<file path="src/rtl/e_rref_hash_feeder_pkg.sv">
// Shared definitions for the E_rref hash feeder: row geometry macros,
// derived stream/word sizes and the feeder FSM encoding.
// `M and `R may be overridden on the command line before this file is read.

`ifndef M
`define M 83
`endif
`ifndef R
`define R 7
`endif
`ifndef CLOG2
`define CLOG2(x) $clog2(x)
`endif

package e_rref_hash_feeder_pkg;

  localparam int M          = `M;                         // row width in bits
  localparam int R          = `R;                         // number of rows
  localparam int W          = 64;                         // absorb word (Keccak lane)
  localparam int RD_LAT     = 3;                          // address-to-data latency
  localparam int FIFO_DEPTH = RD_LAT + 1;

  localparam int TOTAL_BITS = R * M;
  localparam int NWORDS     = (TOTAL_BITS + W - 1) / W;
  localparam int LAST_NBITS = ((TOTAL_BITS % W) == 0) ? W : (TOTAL_BITS % W);

  localparam int AW    = `CLOG2(R);                       // row address width
  localparam int NBW   = `CLOG2(W + 1);                   // kc_nbits width
  localparam int ACC_W = W + M;                           // shift accumulator width
  localparam int ACW   = `CLOG2(ACC_W + 1);               // accumulator fill count
  localparam int RCW   = `CLOG2(R + 1);                   // row counters
  localparam int FCW   = `CLOG2(FIFO_DEPTH + 1);          // FIFO / in-flight counts

  typedef enum logic [1:0] {
    ST_IDLE  = 2'd0,
    ST_FETCH = 2'd1,
    ST_WAIT  = 2'd2
  } state_t;

endpackage

</file>
<file path="src/rtl/e_rref_hash_feeder_skid_fifo.sv">
// feeder_skid_fifo: small circular buffer that catches rows returning from
// the read pipeline. Push and pop in the same cycle leave the count unchanged.
// clr empties the buffer synchronously at the start of a new hash.

module feeder_skid_fifo #(
  parameter int DEPTH = 4,
  parameter int WIDTH = 83
) (
  input  logic                       clk,
  input  logic                       rst_b,
  input  logic                       clr,
  input  logic                       push,
  input  logic [WIDTH-1:0]           din,
  input  logic                       pop,
  output logic [WIDTH-1:0]           dout,
  output logic [$clog2(DEPTH+1)-1:0] count
);

  localparam int PW = (DEPTH > 1) ? $clog2(DEPTH) : 1;
  localparam int CW = $clog2(DEPTH + 1);

  logic [WIDTH-1:0] mem [DEPTH];
  logic [PW-1:0]    wr_ptr;
  logic [PW-1:0]    rd_ptr;
  logic             do_push;
  logic             do_pop;

  function automatic logic [PW-1:0] ptr_inc(input logic [PW-1:0] p);
    return (p == PW'(DEPTH - 1)) ? '0 : p + 1'b1;
  endfunction

  assign do_pop  = pop && (count != '0);
  assign do_push = push && ((count != CW'(DEPTH)) || do_pop);
  assign dout    = mem[rd_ptr];

  // Storage write; contents need no reset because count guards every read.
  always_ff @(posedge clk) begin
    if (do_push) mem[wr_ptr] <= din;
  end

  // Pointer and occupancy bookkeeping.
  always_ff @(posedge clk or negedge rst_b) begin
    if (!rst_b) begin
      wr_ptr <= '0;
      rd_ptr <= '0;
      count  <= '0;
    end else if (clr) begin
      wr_ptr <= '0;
      rd_ptr <= '0;
      count  <= '0;
    end else begin
      if (do_push) wr_ptr <= ptr_inc(wr_ptr);
      if (do_pop)  rd_ptr <= ptr_inc(rd_ptr);
      case ({do_push, do_pop})
        2'b10:   count <= count + 1'b1;
        2'b01:   count <= count - 1'b1;
        default: count <= count;
      endcase
    end
  end

endmodule

</file>
<file path="src/rtl/e_rref_hash_feeder.sv">
// e_rref_hash_feeder: on sha3_start, reads the R rows of E_rref (addresses
// 0..R-1), packs them LSB-first into W-bit absorb words for the Keccak core,
// then waits for kc_done and pulses sha3_finish. Never writes E_rref.
// Optional build macro FEEDER_LEN_PREFIX_EN: emit the message length R*M as
// an extra leading absorb word (kc_nbits=W) ahead of the row data.
//
// Absorb handshake: a word transfers on a rising edge where kc_valid and
// kc_ready are both 1; while kc_valid is 1 and kc_ready is 0, kc_data,
// kc_nbits and kc_last hold their values and kc_valid stays 1.

module e_rref_hash_feeder
  import e_rref_hash_feeder_pkg::*;
(
  input  logic           clk,
  input  logic           rst_b,
  input  logic           sha3_start,
  output logic           sha3_finish,
  output logic [AW-1:0]  sha3_mem_addr,
  output logic           sha3_mem_rw,
  input  logic [M-1:0]   sha3_mem_din,
  output logic           kc_start,
  output logic [W-1:0]   kc_data,
  output logic           kc_valid,
  output logic           kc_last,
  output logic [NBW-1:0] kc_nbits,
  input  logic           kc_ready,
  input  logic           kc_done,
  output state_t         dbg_state
);

`ifdef FEEDER_LEN_PREFIX_EN
  localparam int NWORDS_OUT = NWORDS + 1;
`else
  localparam int NWORDS_OUT = NWORDS;
`endif
  localparam int WCW = $clog2(NWORDS_OUT + 1);

  state_t           state, state_nxt;
  logic             start_acc, hs, acc_hs, issue, pop, push;
  logic             all_packed, last_word, word_ready;
  logic [RD_LAT:0]  lat_pipe;        // one bit per outstanding read, by age
  logic [FCW-1:0]   inflight, fifo_count;
  logic [FCW:0]     occupancy;
  logic [M-1:0]     fifo_dout;
  logic [RCW-1:0]   issue_cnt, rows_packed;
  logic [ACC_W-1:0] acc;             // bits above acc_cnt are always zero
  logic [ACW-1:0]   acc_cnt;
  logic [WCW-1:0]   words_sent;
  logic             prefix_pending;

  assign start_acc   = (state == ST_IDLE) && sha3_start;
  assign sha3_mem_rw = 1'b0;
  assign dbg_state   = state;
  assign push        = lat_pipe[RD_LAT];
  assign all_packed  = (rows_packed == RCW'(R));
  assign last_word   = (words_sent == WCW'(NWORDS_OUT - 1));
  assign occupancy   = {1'b0, inflight} + {1'b0, fifo_count};
  assign issue       = (state == ST_FETCH) && (issue_cnt < RCW'(R)) &&
                       (occupancy < (FCW+1)'(FIFO_DEPTH));
  assign pop         = (state == ST_FETCH) && (fifo_count != '0) && (acc_cnt < ACW'(W));
  assign word_ready  = (acc_cnt >= ACW'(W)) || (all_packed && (acc_cnt != '0));
  assign hs          = kc_valid && kc_ready;
  assign acc_hs      = hs && !prefix_pending;

  // Count reads still travelling through the memory latency.
  always_comb begin
    inflight = '0;
    for (int i = 0; i <= RD_LAT; i++) inflight = inflight + FCW'(lat_pipe[i]);
  end

  feeder_skid_fifo #(
    .DEPTH (FIFO_DEPTH),
    .WIDTH (M)
  ) u_fifo (
    .clk   (clk),
    .rst_b (rst_b),
    .clr   (start_acc),
    .push  (push),
    .din   (sha3_mem_din),
    .pop   (pop),
    .dout  (fifo_dout),
    .count (fifo_count)
  );

  // FSM state register.
  always_ff @(posedge clk or negedge rst_b) begin
    if (!rst_b) state <= ST_IDLE;
    else        state <= state_nxt;
  end

  // Next state: a new start is only accepted from IDLE.
  always_comb begin
    state_nxt = state;
    case (state)
      ST_IDLE:  if (sha3_start)    state_nxt = ST_FETCH;
      ST_FETCH: if (hs && kc_last) state_nxt = ST_WAIT;
      ST_WAIT:  if (kc_done)       state_nxt = ST_IDLE;
      default:                     state_nxt = ST_IDLE;
    endcase
  end

  // Absorb word presentation; driven purely from registered state so it holds under stall.
  always_comb begin
    kc_valid = 1'b0;
    kc_data  = '0;
    kc_nbits = '0;
    kc_last  = 1'b0;
    if (state == ST_FETCH) begin
      if (prefix_pending) begin
        kc_valid = 1'b1;
        kc_data  = W'(TOTAL_BITS);
        kc_nbits = NBW'(W);
        kc_last  = last_word;
      end else if (word_ready) begin
        kc_valid = 1'b1;
        kc_data  = acc[W-1:0];
        kc_nbits = last_word ? NBW'(LAST_NBITS) : NBW'(W);
        kc_last  = last_word;
      end
    end
  end

  // One-cycle pulses: core clear on entry to FETCH, finish after kc_done in WAIT.
  always_ff @(posedge clk or negedge rst_b) begin
    if (!rst_b) begin
      kc_start    <= 1'b0;
      sha3_finish <= 1'b0;
    end else begin
      kc_start    <= start_acc;
      sha3_finish <= (state == ST_WAIT) && kc_done;
    end
  end

  // Read issue: ascending addresses, address register holds when idle.
  always_ff @(posedge clk or negedge rst_b) begin
    if (!rst_b) begin
      issue_cnt     <= '0;
      sha3_mem_addr <= '0;
      lat_pipe      <= '0;
    end else begin
      lat_pipe <= {lat_pipe[RD_LAT-1:0], issue};
      if (start_acc) begin
        issue_cnt <= '0;
      end else if (issue) begin
        sha3_mem_addr <= issue_cnt[AW-1:0];
        issue_cnt     <= issue_cnt + 1'b1;
      end
    end
  end

  // Packer: append a row at the current fill level, or drain one word on handshake.
  // The two never coincide: a pop needs fewer than W bits, a data word needs W or
  // a final residue with every row already popped.
  always_ff @(posedge clk or negedge rst_b) begin
    if (!rst_b) begin
      acc         <= '0;
      acc_cnt     <= '0;
      rows_packed <= '0;
      words_sent  <= '0;
    end else if (start_acc) begin
      acc         <= '0;
      acc_cnt     <= '0;
      rows_packed <= '0;
      words_sent  <= '0;
    end else begin
      if (pop) begin
        acc         <= acc | (ACC_W'(fifo_dout) << acc_cnt);
        acc_cnt     <= acc_cnt + ACW'(M);
        rows_packed <= rows_packed + 1'b1;
      end else if (acc_hs) begin
        acc     <= acc >> W;
        acc_cnt <= acc_cnt - ACW'(kc_nbits);
      end
      if (hs) words_sent <= words_sent + 1'b1;
    end
  end

`ifdef FEEDER_LEN_PREFIX_EN
  // Length word goes out first; cleared by its own handshake.
  always_ff @(posedge clk or negedge rst_b) begin
    if (!rst_b)         prefix_pending <= 1'b0;
    else if (start_acc) prefix_pending <= 1'b1;
    else if (hs)        prefix_pending <= 1'b0;
  end
`else
  assign prefix_pending = 1'b0;
`endif

endmodule
</file>
<file path="config.mk">
export PLATFORM = asap7
export DESIGN_NAME = e_rref_hash_feeder
export DESIGN_NICKNAME = d
export VERILOG_FILES = /design/src/rtl/e_rref_hash_feeder_pkg.sv /design/src/rtl/e_rref_hash_feeder_skid_fifo.sv /design/src/rtl/e_rref_hash_feeder.sv
export SDC_FILE = /design/constraint.sdc
export NUM_CORES = 1
export LEC_CHECK = 0
export BUFFER_PORTS_ARGS = -buffer_cell BUFx2_ASAP7_75t_R
export CAP_MARGIN = 20
export CELL_PAD_IN_SITES_DETAIL_PLACEMENT = 1
export CELL_PAD_IN_SITES_GLOBAL_PLACEMENT = 2
export CORE_MARGIN = 0.5
export CORE_UTILIZATION = 45
export CORNER = TC
export DETAILED_ROUTE_END_ITERATION = 10
export GPL_TIMING_DRIVEN = 0
export PLACE_DENSITY_LB_ADDON = 0.1
export RECOVER_POWER = 50
export SETUP_SLACK_MARGIN = 20.0
export SLEW_MARGIN = 30
export SYNTH_ARGS = -nofsm -noshare
export SYNTH_HDL_FRONTEND = slang
export SYNTH_SLANG_ARGS = --single-unit
</file>
<file path="constraint.sdc">
# times in ps, capacitances in fF
create_clock -name clk -period 1200 [get_ports clk]
set_input_delay 360 -clock clk [delete_from_list [all_inputs] [get_ports clk]]
set_output_delay 360 -clock clk [all_outputs]
set_load 2 [all_outputs]
</file>
=== Word level (Yosys, flattened, before mapping) ===
Memories as Yosys holds them, arrays and structs flattened.
Index checks and enable logic that the tools add are counted.

* $add $sub $neg: 13
* Magnitude comparators: 4
* Equality and inequality tests: 12
* Shift-type cells: 1
* Multiplexer cells: 35
* Bitwise gates (word level): 2
* Reduce and logical (&&, ||, !) cells: 25

{| class="wikitable"
|+ Operator list
! cell !! number
|-
| 147-bit two-way mux || 3
|-
| 147-bit bitwise OR || 1
|-
| 83-bit by 8-bit left shift with 147-bit output || 1
|-
| 64-bit two-way mux || 2
|-
| 8-bit two-way mux || 3
|-
| 7-bit two-way mux || 3
|-
| 2-bit two-way mux || 9
|-
| 3-bit two-way mux || 5
|-
| 1-bit logical AND || 11
|-
| 2-bit nonzero test || 5
|-
| 3-bit by 1-bit adder with 3-bit output, second input constant || 3
|-
| 3-bit nonzero test || 3
|-
| 8-bit by 7-bit adder with 8-bit output, second input constant || 1
|-
| 2-bit equality test, second input constant || 4
|-
| 8-bit by 7-bit >= comparator with 1-bit output, second input constant || 1
|-
| 8-bit by 7-bit < comparator with 1-bit output, second input constant || 1
|-
| 4-bit two-way mux || 2
|-
| 8-bit nonzero test || 1
|-
| 8-bit by 7-bit subtractor with 8-bit output || 1
|-
| 1-bit two-way mux || 6
|-
| 2-bit one-hot mux with 3 select lines || 1
|-
| 3-bit one-hot mux with 2 select lines || 1
|-
| 2-bit by 1-bit adder with 2-bit output, second input constant || 2
|-
| 3-bit by 3-bit adder with 4-bit output || 1
|-
| other kinds (18) || 21
|}

* Register bits: 183
* Bits in writable memories: 332
* Input port bits: 88
* Output and inout bits: 81
* Word-level logic and storage cells: 106
* Memories kept: 1

{| class="wikitable"
|+ Memory list
! name !! depth !! bits a word !! rd ports !! clocked after Yosys merged registers in !! wr ports !! line !! text
|-
| u_fifo.mem || 4 || 83 || 1 || 0 || 1 || e_rref_hash_feeder_skid_fifo.sv:22 || <nowiki>logic [WIDTH-1:0] mem [DEPTH];</nowiki>
|}

=== Logic depth before layout (Yosys ltp) ===
Gate-level depths: netlist of the first run.

* Depth in word-level cells: 9
* Gate-level depth with buffers: 12

=== By module ===
From an unflattened synthesis of the first run, not the netlist that was laid out.

* Cell total of the unflattened synthesis: 3,890
* Area total of the unflattened synthesis: 493.460 µm²

{| class="wikitable"
|+ Modules (own cells, without submodules)
! module !! instances !! cells an instance !! area each (µm²)
|-
| e_rref_hash_feeder || 1 || 2,191 || 269.613
|-
| feeder_skid_fifo || 1 || 1,699 || 223.847
|}

=== Worst setup path after synthesis of the first run ===
OpenSTA, ideal clock, no wires.

* Kind: register to output
* From: reg acc_cnt[3]
* To: out kc_data[41]
* Arrival time: 326.2 ps
* Required time: 840.0 ps
* Slack: 513.8 ps
* Cell stages (with the launch flop): 10
* Buffers on the path: 4
* Path through: DFFASRHQNx1 -> BUFx2 -> AND2x2 -> AO21x1 -> AO21x1 -> BUFx2 -> INVx1 -> BUFx2 -> BUFx2 -> AND2x2

* Longest elaborated chain between the ends: 5
* Elaborated cells between the ends (all ways): 6
* Classes of those cells: 1 x order compare; 2 x mux; 3 x reduce/logical

{| class="wikitable"
|+ Ends and longest elaborated chain
! what !! line !! text
|-
| start: declaration || e_rref_hash_feeder.sv:47 || <nowiki>logic [ACW-1:0] acc_cnt;</nowiki>
|-
| start signal: assignment || e_rref_hash_feeder.sv:168 || <nowiki>acc_cnt <= acc_cnt + ACW'(M);</nowiki>
|-
| start signal: assignment || e_rref_hash_feeder.sv:172 || <nowiki>acc_cnt <= acc_cnt - ACW'(kc_nbits);</nowiki>
|-
| branches (longest 2 deep; another with 8-bit by 7-bit >= comparator with 1-bit output) || - ||
|-
| 1-bit logical OR * || e_rref_hash_feeder.sv:61 || <nowiki>assign word_ready = (acc_cnt >= ACW'(W)) || (all_packed && (acc_cnt != '0));</nowiki>
|-
| 64-bit two-way mux * || e_rref_hash_feeder.sv:114 || <nowiki>end else if (word_ready) begin</nowiki>
|-
| 64-bit two-way mux * || e_rref_hash_feeder.sv:108 || <nowiki>if (state == ST_FETCH) begin</nowiki>
|-
| end: declaration || e_rref_hash_feeder.sv:22 || <nowiki>output logic [W-1:0] kc_data,</nowiki>
|}

Mark *: on every way between the ends.

=== Worst setup path in the final report of the first run ===
* From: reg acc_cnt[3]
* To: out kc_data[19]

The elaborated chain is that of the path after synthesis.

==> flow_summary.toml, run 1 <==
[timing]
setup_violations = 0
setup_tns_ps = 0
fin_skew_ps = 17.61
fin_crit_ps = 879.6
worst_slew_pin_slew_ps = 345.3
finalCritPeriodShare = 0.7330
finalMaxSlewViolations = 74
max_clock_freq_mhz = 1137
rsz0062_at_grt = "no"
hold_violations = 0
relSlewSlack = -0.07904

[critical_path]
cp_max_fo = 10
endpoint = "kc_data[19]"
crit_type = "flop to primary output"
crit_start = "acc_cnt[3]"
end_kind = "primary output"
cp.arrival_ps = 520
r2r-end = "acc[130]"
start_kind = "flop"
r2r-start = "u_fifo.rd_ptr[1]"
critPathRequiredTime_ps = 840
r2r_cells = 10
reg2reg_slack_ps = 640

[clock_tree]
hold_buffers = 0
cts_buffer_depth = 3
cts_resized = 0
clk_pin_slew_ps = 18
cts_setup_buffers = 0
cts_sinks = 515
cts_tree = "built"
insertion_delay_ps = 113
cts_root_buffer = "BUFx8"
ctsHtreeMaxLevel = 1
cts_buffers = 29

[drt]
drt-m2-wl_um = 6274
wl_per_cell_um = 4.181
drt-total-wl_um = 18920
first_iter_violations = 1578
ant_nets = 0
m4WireLength_um = 2389
drc = 0
vias = 42750
via_per_inst = 9.450
route.m3.wl_um = 9234
firstDrtPassIters = 5

[synthesis]
async_flop_share = 0.3553
synth_top_area_frac = 0.2040
ys_seq_elements = 515
syn_area_um2 = 474.6
yosysSeqAreaShare = 0.3502
ys.flop_type = "DFFHQNx1"
synth_area_per_cell_um2 = 0.1242
synth_cells = 3820
synth_warnings = 1
synth.largest_area_cell = "DFFHQNx1"
synth.area.top_cells = "DFFHQNx1, DFFASRHQNx1, AO21x1"
synth.distinct_cells = 46

[die]
core_um2 = 1050
io-pin-count = 169
initial_core_util = 0.4521
die_x_um = 33.47
die_y_um = 33.47
die_area_um2 = 1121
rows = 120

[global_routing]
grt_use_total = 0.1951
grt_pass1_wl_um = 25380
grt_max_degree = 74
grt_pass1_vias = 35620
grt-ovfl-total = 0

[place]
dp_hpwl_um = 14940
postPlaceCellArea_um2 = 504.3
dpl.cell_count = 4472
port_buffers = 163
gp_congestion = 0.7343

[layout]
final_cell_count_no_fill = 4524
utilization = 0.4918
layout-drive-gt1-share = 0.3242
final_common_cell = "AO21x1"
fin_area_um2 = 516.3
area_growth_syn_to_layout_pct = 8.790
diodes = 0
fin_nets = 4292
final_cell_mix = "AO21x1, BUFx2, NOR2x1"

[outcome]
violations = "slew limit"
status = "finished with violations"

[min_path]
hold_path_class = "flop to flop"

[flow_run]
max_cap_viol_count = 0
logic make-up (layout without fill, tap and decap cells):
| group | after synthesis | after routing | share of synthesized area |
|---|---|---|---|
| AO/OA/AOI/OAI | 1376 | 1376 | 0.3265 |
| AND/OR/NAND/NOR | 1276 | 1276 | 0.2361 |
| buffers and inverters | 635 | 852 | 0.08166 |
| flip-flops | 515 | 515 | 0.3502 |
| XOR/XNOR | 10 | 10 | 0.003380 |
| adder cells (fa/ha/maj) | 6 | 6 | 0.001966 |
| other | 2 | 188 | 0.0001843 |
worst min-delay path by stage:
stage                startpoint     endpoint  slack (ps)  depth (start not counted)
CTS                 lat_pipe[2]  lat_pipe[3]          57                          1
floorplan               acc[67]      acc[67]          54                          1
global placement    lat_pipe[2]  lat_pipe[3]          57                          1
global route        lat_pipe[2]  lat_pipe[3]          60                          1
detailed placement  lat_pipe[2]  lat_pipe[3]          57                          1
finish              lat_pipe[2]  lat_pipe[3]          57                          1
metal layers:
| metal | vias up | global-route usage |
|---|---|---|
| M2 | 24050 | 0.4269 |
| M4 | 562 | 0.05051 |
| M7 | - | 0 |
| M1 | 14320 | - |
| M6 | 2 | 0.0005605 |
| M5 | 12 | 0.06264 |
| M3 | 3805 | 0.4104 |
final cells by class:
cell class / instances / area, µm²
inverter: 304 / 13.31
sequential: 515 / 166.2
tie: 188 / 8.223
fill: 7376 / 533.5
timing repair buffer: 165 / 12.03
tap: 301 / 8.777
buffer: 331 / 25.44
clock buffer: 42 / 11.71
clock inverter: 10 / 1.064
multi-input combinational: 2668 / 269.5
critical path: stages, from the launching register on:
cell	delay, ps
DFFASRHQNx1	70
BUFx2	44
AND2x2	48
AO21x1	30
AO21x1	20
BUFx2	35
INVx1	33
BUFx2	41
BUFx2	40
AND2x2	27
BUFx2	20
state kept, by name (all words and copies together) (netlist names):
name	flops
u_fifo.mem	332
acc	147
acc_cnt	8
lat_pipe	4
words_sent	4
issue_cnt	3
rows_packed	3
sha3_mem_addr	3
u_fifo.count	3
dbg_state	2
u_fifo.rd_ptr	2
u_fifo.wr_ptr	2
kc_start	1
sha3_finish	1
metrics by stage:
stage / worst slack, ps / hold slack [ps]
2_1_floorplan: 513.8 / 54.29
5_1_grt: 302.9 / 59.59
6_report: 320.4 / 57.31
4_1_cts: 314.1 / 57.46
3_3_place_gp: 433.7 / 57.38
3_5_place_dp: 431.3 / 57.06
cells in the mapped netlist, types with 24 or more instances:
master	count
OA211x2	233
OA33x2	27
OA21x2	193
BUFx2	305
NAND2x1	260
AO221x1	48
DFFHQNx1	332
DFFASRHQNx1	183
INVx1	303
OR3x1	261
AO33x2	115
AO21x1	505
OAI21x1	34
OR2x2	77
NOR2x1	395
AO32x1	81
AO22x1	29
AND2x2	122
AOI21x1	24
AND3x1	140
Power of run 1 is left out: the tool's default activity adds up to more than one toggle a clock period on the data nets, which glitch-free logic cannot reach.
==> inputs of run 2 (changes only) <==
--- a/config.mk
+++ b/config.mk
@@ -10,7 +10,7 @@
 export CELL_PAD_IN_SITES_DETAIL_PLACEMENT = 1
 export CELL_PAD_IN_SITES_GLOBAL_PLACEMENT = 2
 export CORE_MARGIN = 0.5
-export CORE_UTILIZATION = 45
+export CORE_UTILIZATION = 41
 export CORNER = TC
 export DETAILED_ROUTE_END_ITERATION = 10
 export GPL_TIMING_DRIVEN = 0
==> constraint.sdc (replaced) <==
# times in ps, capacitances in fF
create_clock -name clk -period 890 [get_ports clk]
set_input_delay 267 -clock clk [delete_from_list [all_inputs] [get_ports clk]]
set_output_delay 267 -clock clk [all_outputs]
set_load 2 [all_outputs]
==> flow_summary.toml, run 2 (same netlist as run 1, synthesis figures left out) <==
[critical_path]
crit_type = "flop to primary output"
r2r-end = "acc[134]"
reg2reg_slack_ps = 331
cp_max_fo = 10
r2r_cells = 11
cp.arrival_ps = 523
critPathRequiredTime_ps = 623
endpoint = "kc_data[19]"
start_kind = "flop"
r2r-start = "u_fifo.rd_ptr[1]"
crit_start = "acc_cnt[3]"
end_kind = "primary output"

[clock_tree]
ctsHtreeMaxLevel = 1
cts_resized = 0
cts_root_buffer = "BUFx8"
cts_sinks = 515
insertion_delay_ps = 111
cts_tree = "built"
cts_buffers = 29
cts_buffer_depth = 3
hold_buffers = 0
cts_setup_buffers = 0
clk_pin_slew_ps = 20

[die]
io-pin-count = 169
core_um2 = 1146
initial_core_util = 0.4140
die_y_um = 35.02
rows = 125
die_x_um = 35.02
die_area_um2 = 1226

[layout]
final_common_cell = "AO21x1"
largest_register_ffs = 332
reg_top3 = "u_fifo.mem (332), acc (147), acc_cnt (8)"
diodes = 0
area_growth_syn_to_layout_pct = 8.980
layout-drive-gt1-share = 0.3245
regMostFlops = "u_fifo.mem"
fin_nets = 4293
final_cell_mix = "AO21x1, BUFx2, NOR2x1"

[drt]
first_iter_violations = 1364
via_per_inst = 9.354
firstDrtPassIters = 6
drt-total-wl_um = 19490
vias = 42450
wl_per_cell_um = 4.294
ant_nets = 0
drc = 0

[min_path]
hold_path_class = "flop to flop"

[timing]
fin_crit_ps = 789.5
relSlewSlack = -0.05281
rsz0062_at_grt = "no"
fin_skew_ps = 17.67
finalCritPeriodShare = 0.8871
finalMaxSlewViolations = 66
setup_violations = 0
max_clock_freq_mhz = 1267
worst_slew_pin_slew_ps = 336.9
setup_tns_ps = 0
hold_violations = 0

[global_routing]
grt_max_degree = 71
grt_use_total = 0.1834
grt_pass1_vias = 35360
grt-ovfl-total = 0
grt_pass1_wl_um = 25980

[flow_run]
max_cap_viol_count = 0

[place]
dp_hpwl_um = 15450
port_buffers = 163
gp_congestion = 0.7288

[outcome]
status = "finished with violations"
violations = "slew limit"
## run 2: changes by cell type in the layout (fill, tap and decap cells not counted), moves of 2 or more
cell | before | now
INVx3 | 5 | 3
INVx4 | 1 | 3
BUFx2 | 473 | 471
BUFx10 | 2 | 5
BUFx4f | 9 | 6
BUFx5 | 1 | 3
## run 2: through the flow
step | setup slack (ps) | instances | hold WS, ps | instance area (µm²) | utilization
after detailed placement | 213.2 | 4485 | 58.36 | 505.1 | 0.4406
after global routing | 80.29 | 4538 | 59.45 | 517.2 | 0.4512
after CTS | 97.40 | 4538 | 56.92 | 518.3 | 0.4522
after global placement | 213.2 | 4482 | 56.63 | 503.7 | 0.4394
after floorplan | 296.8 | 4006 | 54.29 | 482.7 | -
final | 100.5 | 4538 | 56.60 | 517.2 | 0.4512
## run 2: worst max-delay path, stage by stage (launching register included)
cell and delay, ps:
DFFASRHQNx1 71, BUFx2 45, AND2x2 46, AO21x1 30
AO21x1 20, BUFx2 36, INVx1 32, BUFx2 42
BUFx2 41, AND2x2 27, BUFx2 20
## run 2: metal layers
layer	track usage	vias up	wire length [µm]
M6	0	2	9
M1	-	14320	-
M5	0.05229	12	930
M4	0.04935	514	2298
M2	0.4012	24050	6675
M7	0	-	2
M3	0.3882	3549	9569
## run 2: area by class of cell
class,count,area (µm²)
multi-input combinational,2668,269.5
inverter,304,13.31
buffer,331,25.44
tie,188,8.223
tap,313,9.127
sequential,515,166.2
fill,7759,629.2
clock buffer,42,12.06
clock inverter,11,1.166
timing repair buffer,166,12.13
## run 2: worst min-delay path by stage
stage	start	end	slack, ps	cells after the start
final	lat_pipe[2]	lat_pipe[3]	57	1
after global routing	acc[37]	acc[37]	59	1
after CTS	lat_pipe[2]	lat_pipe[3]	57	1
after detailed placement	lat_pipe[2]	lat_pipe[3]	58	1
after global placement	lat_pipe[2]	lat_pipe[3]	57	1
after floorplan	acc[67]	acc[67]	54	1
Power of run 2 is left out for the same reason.
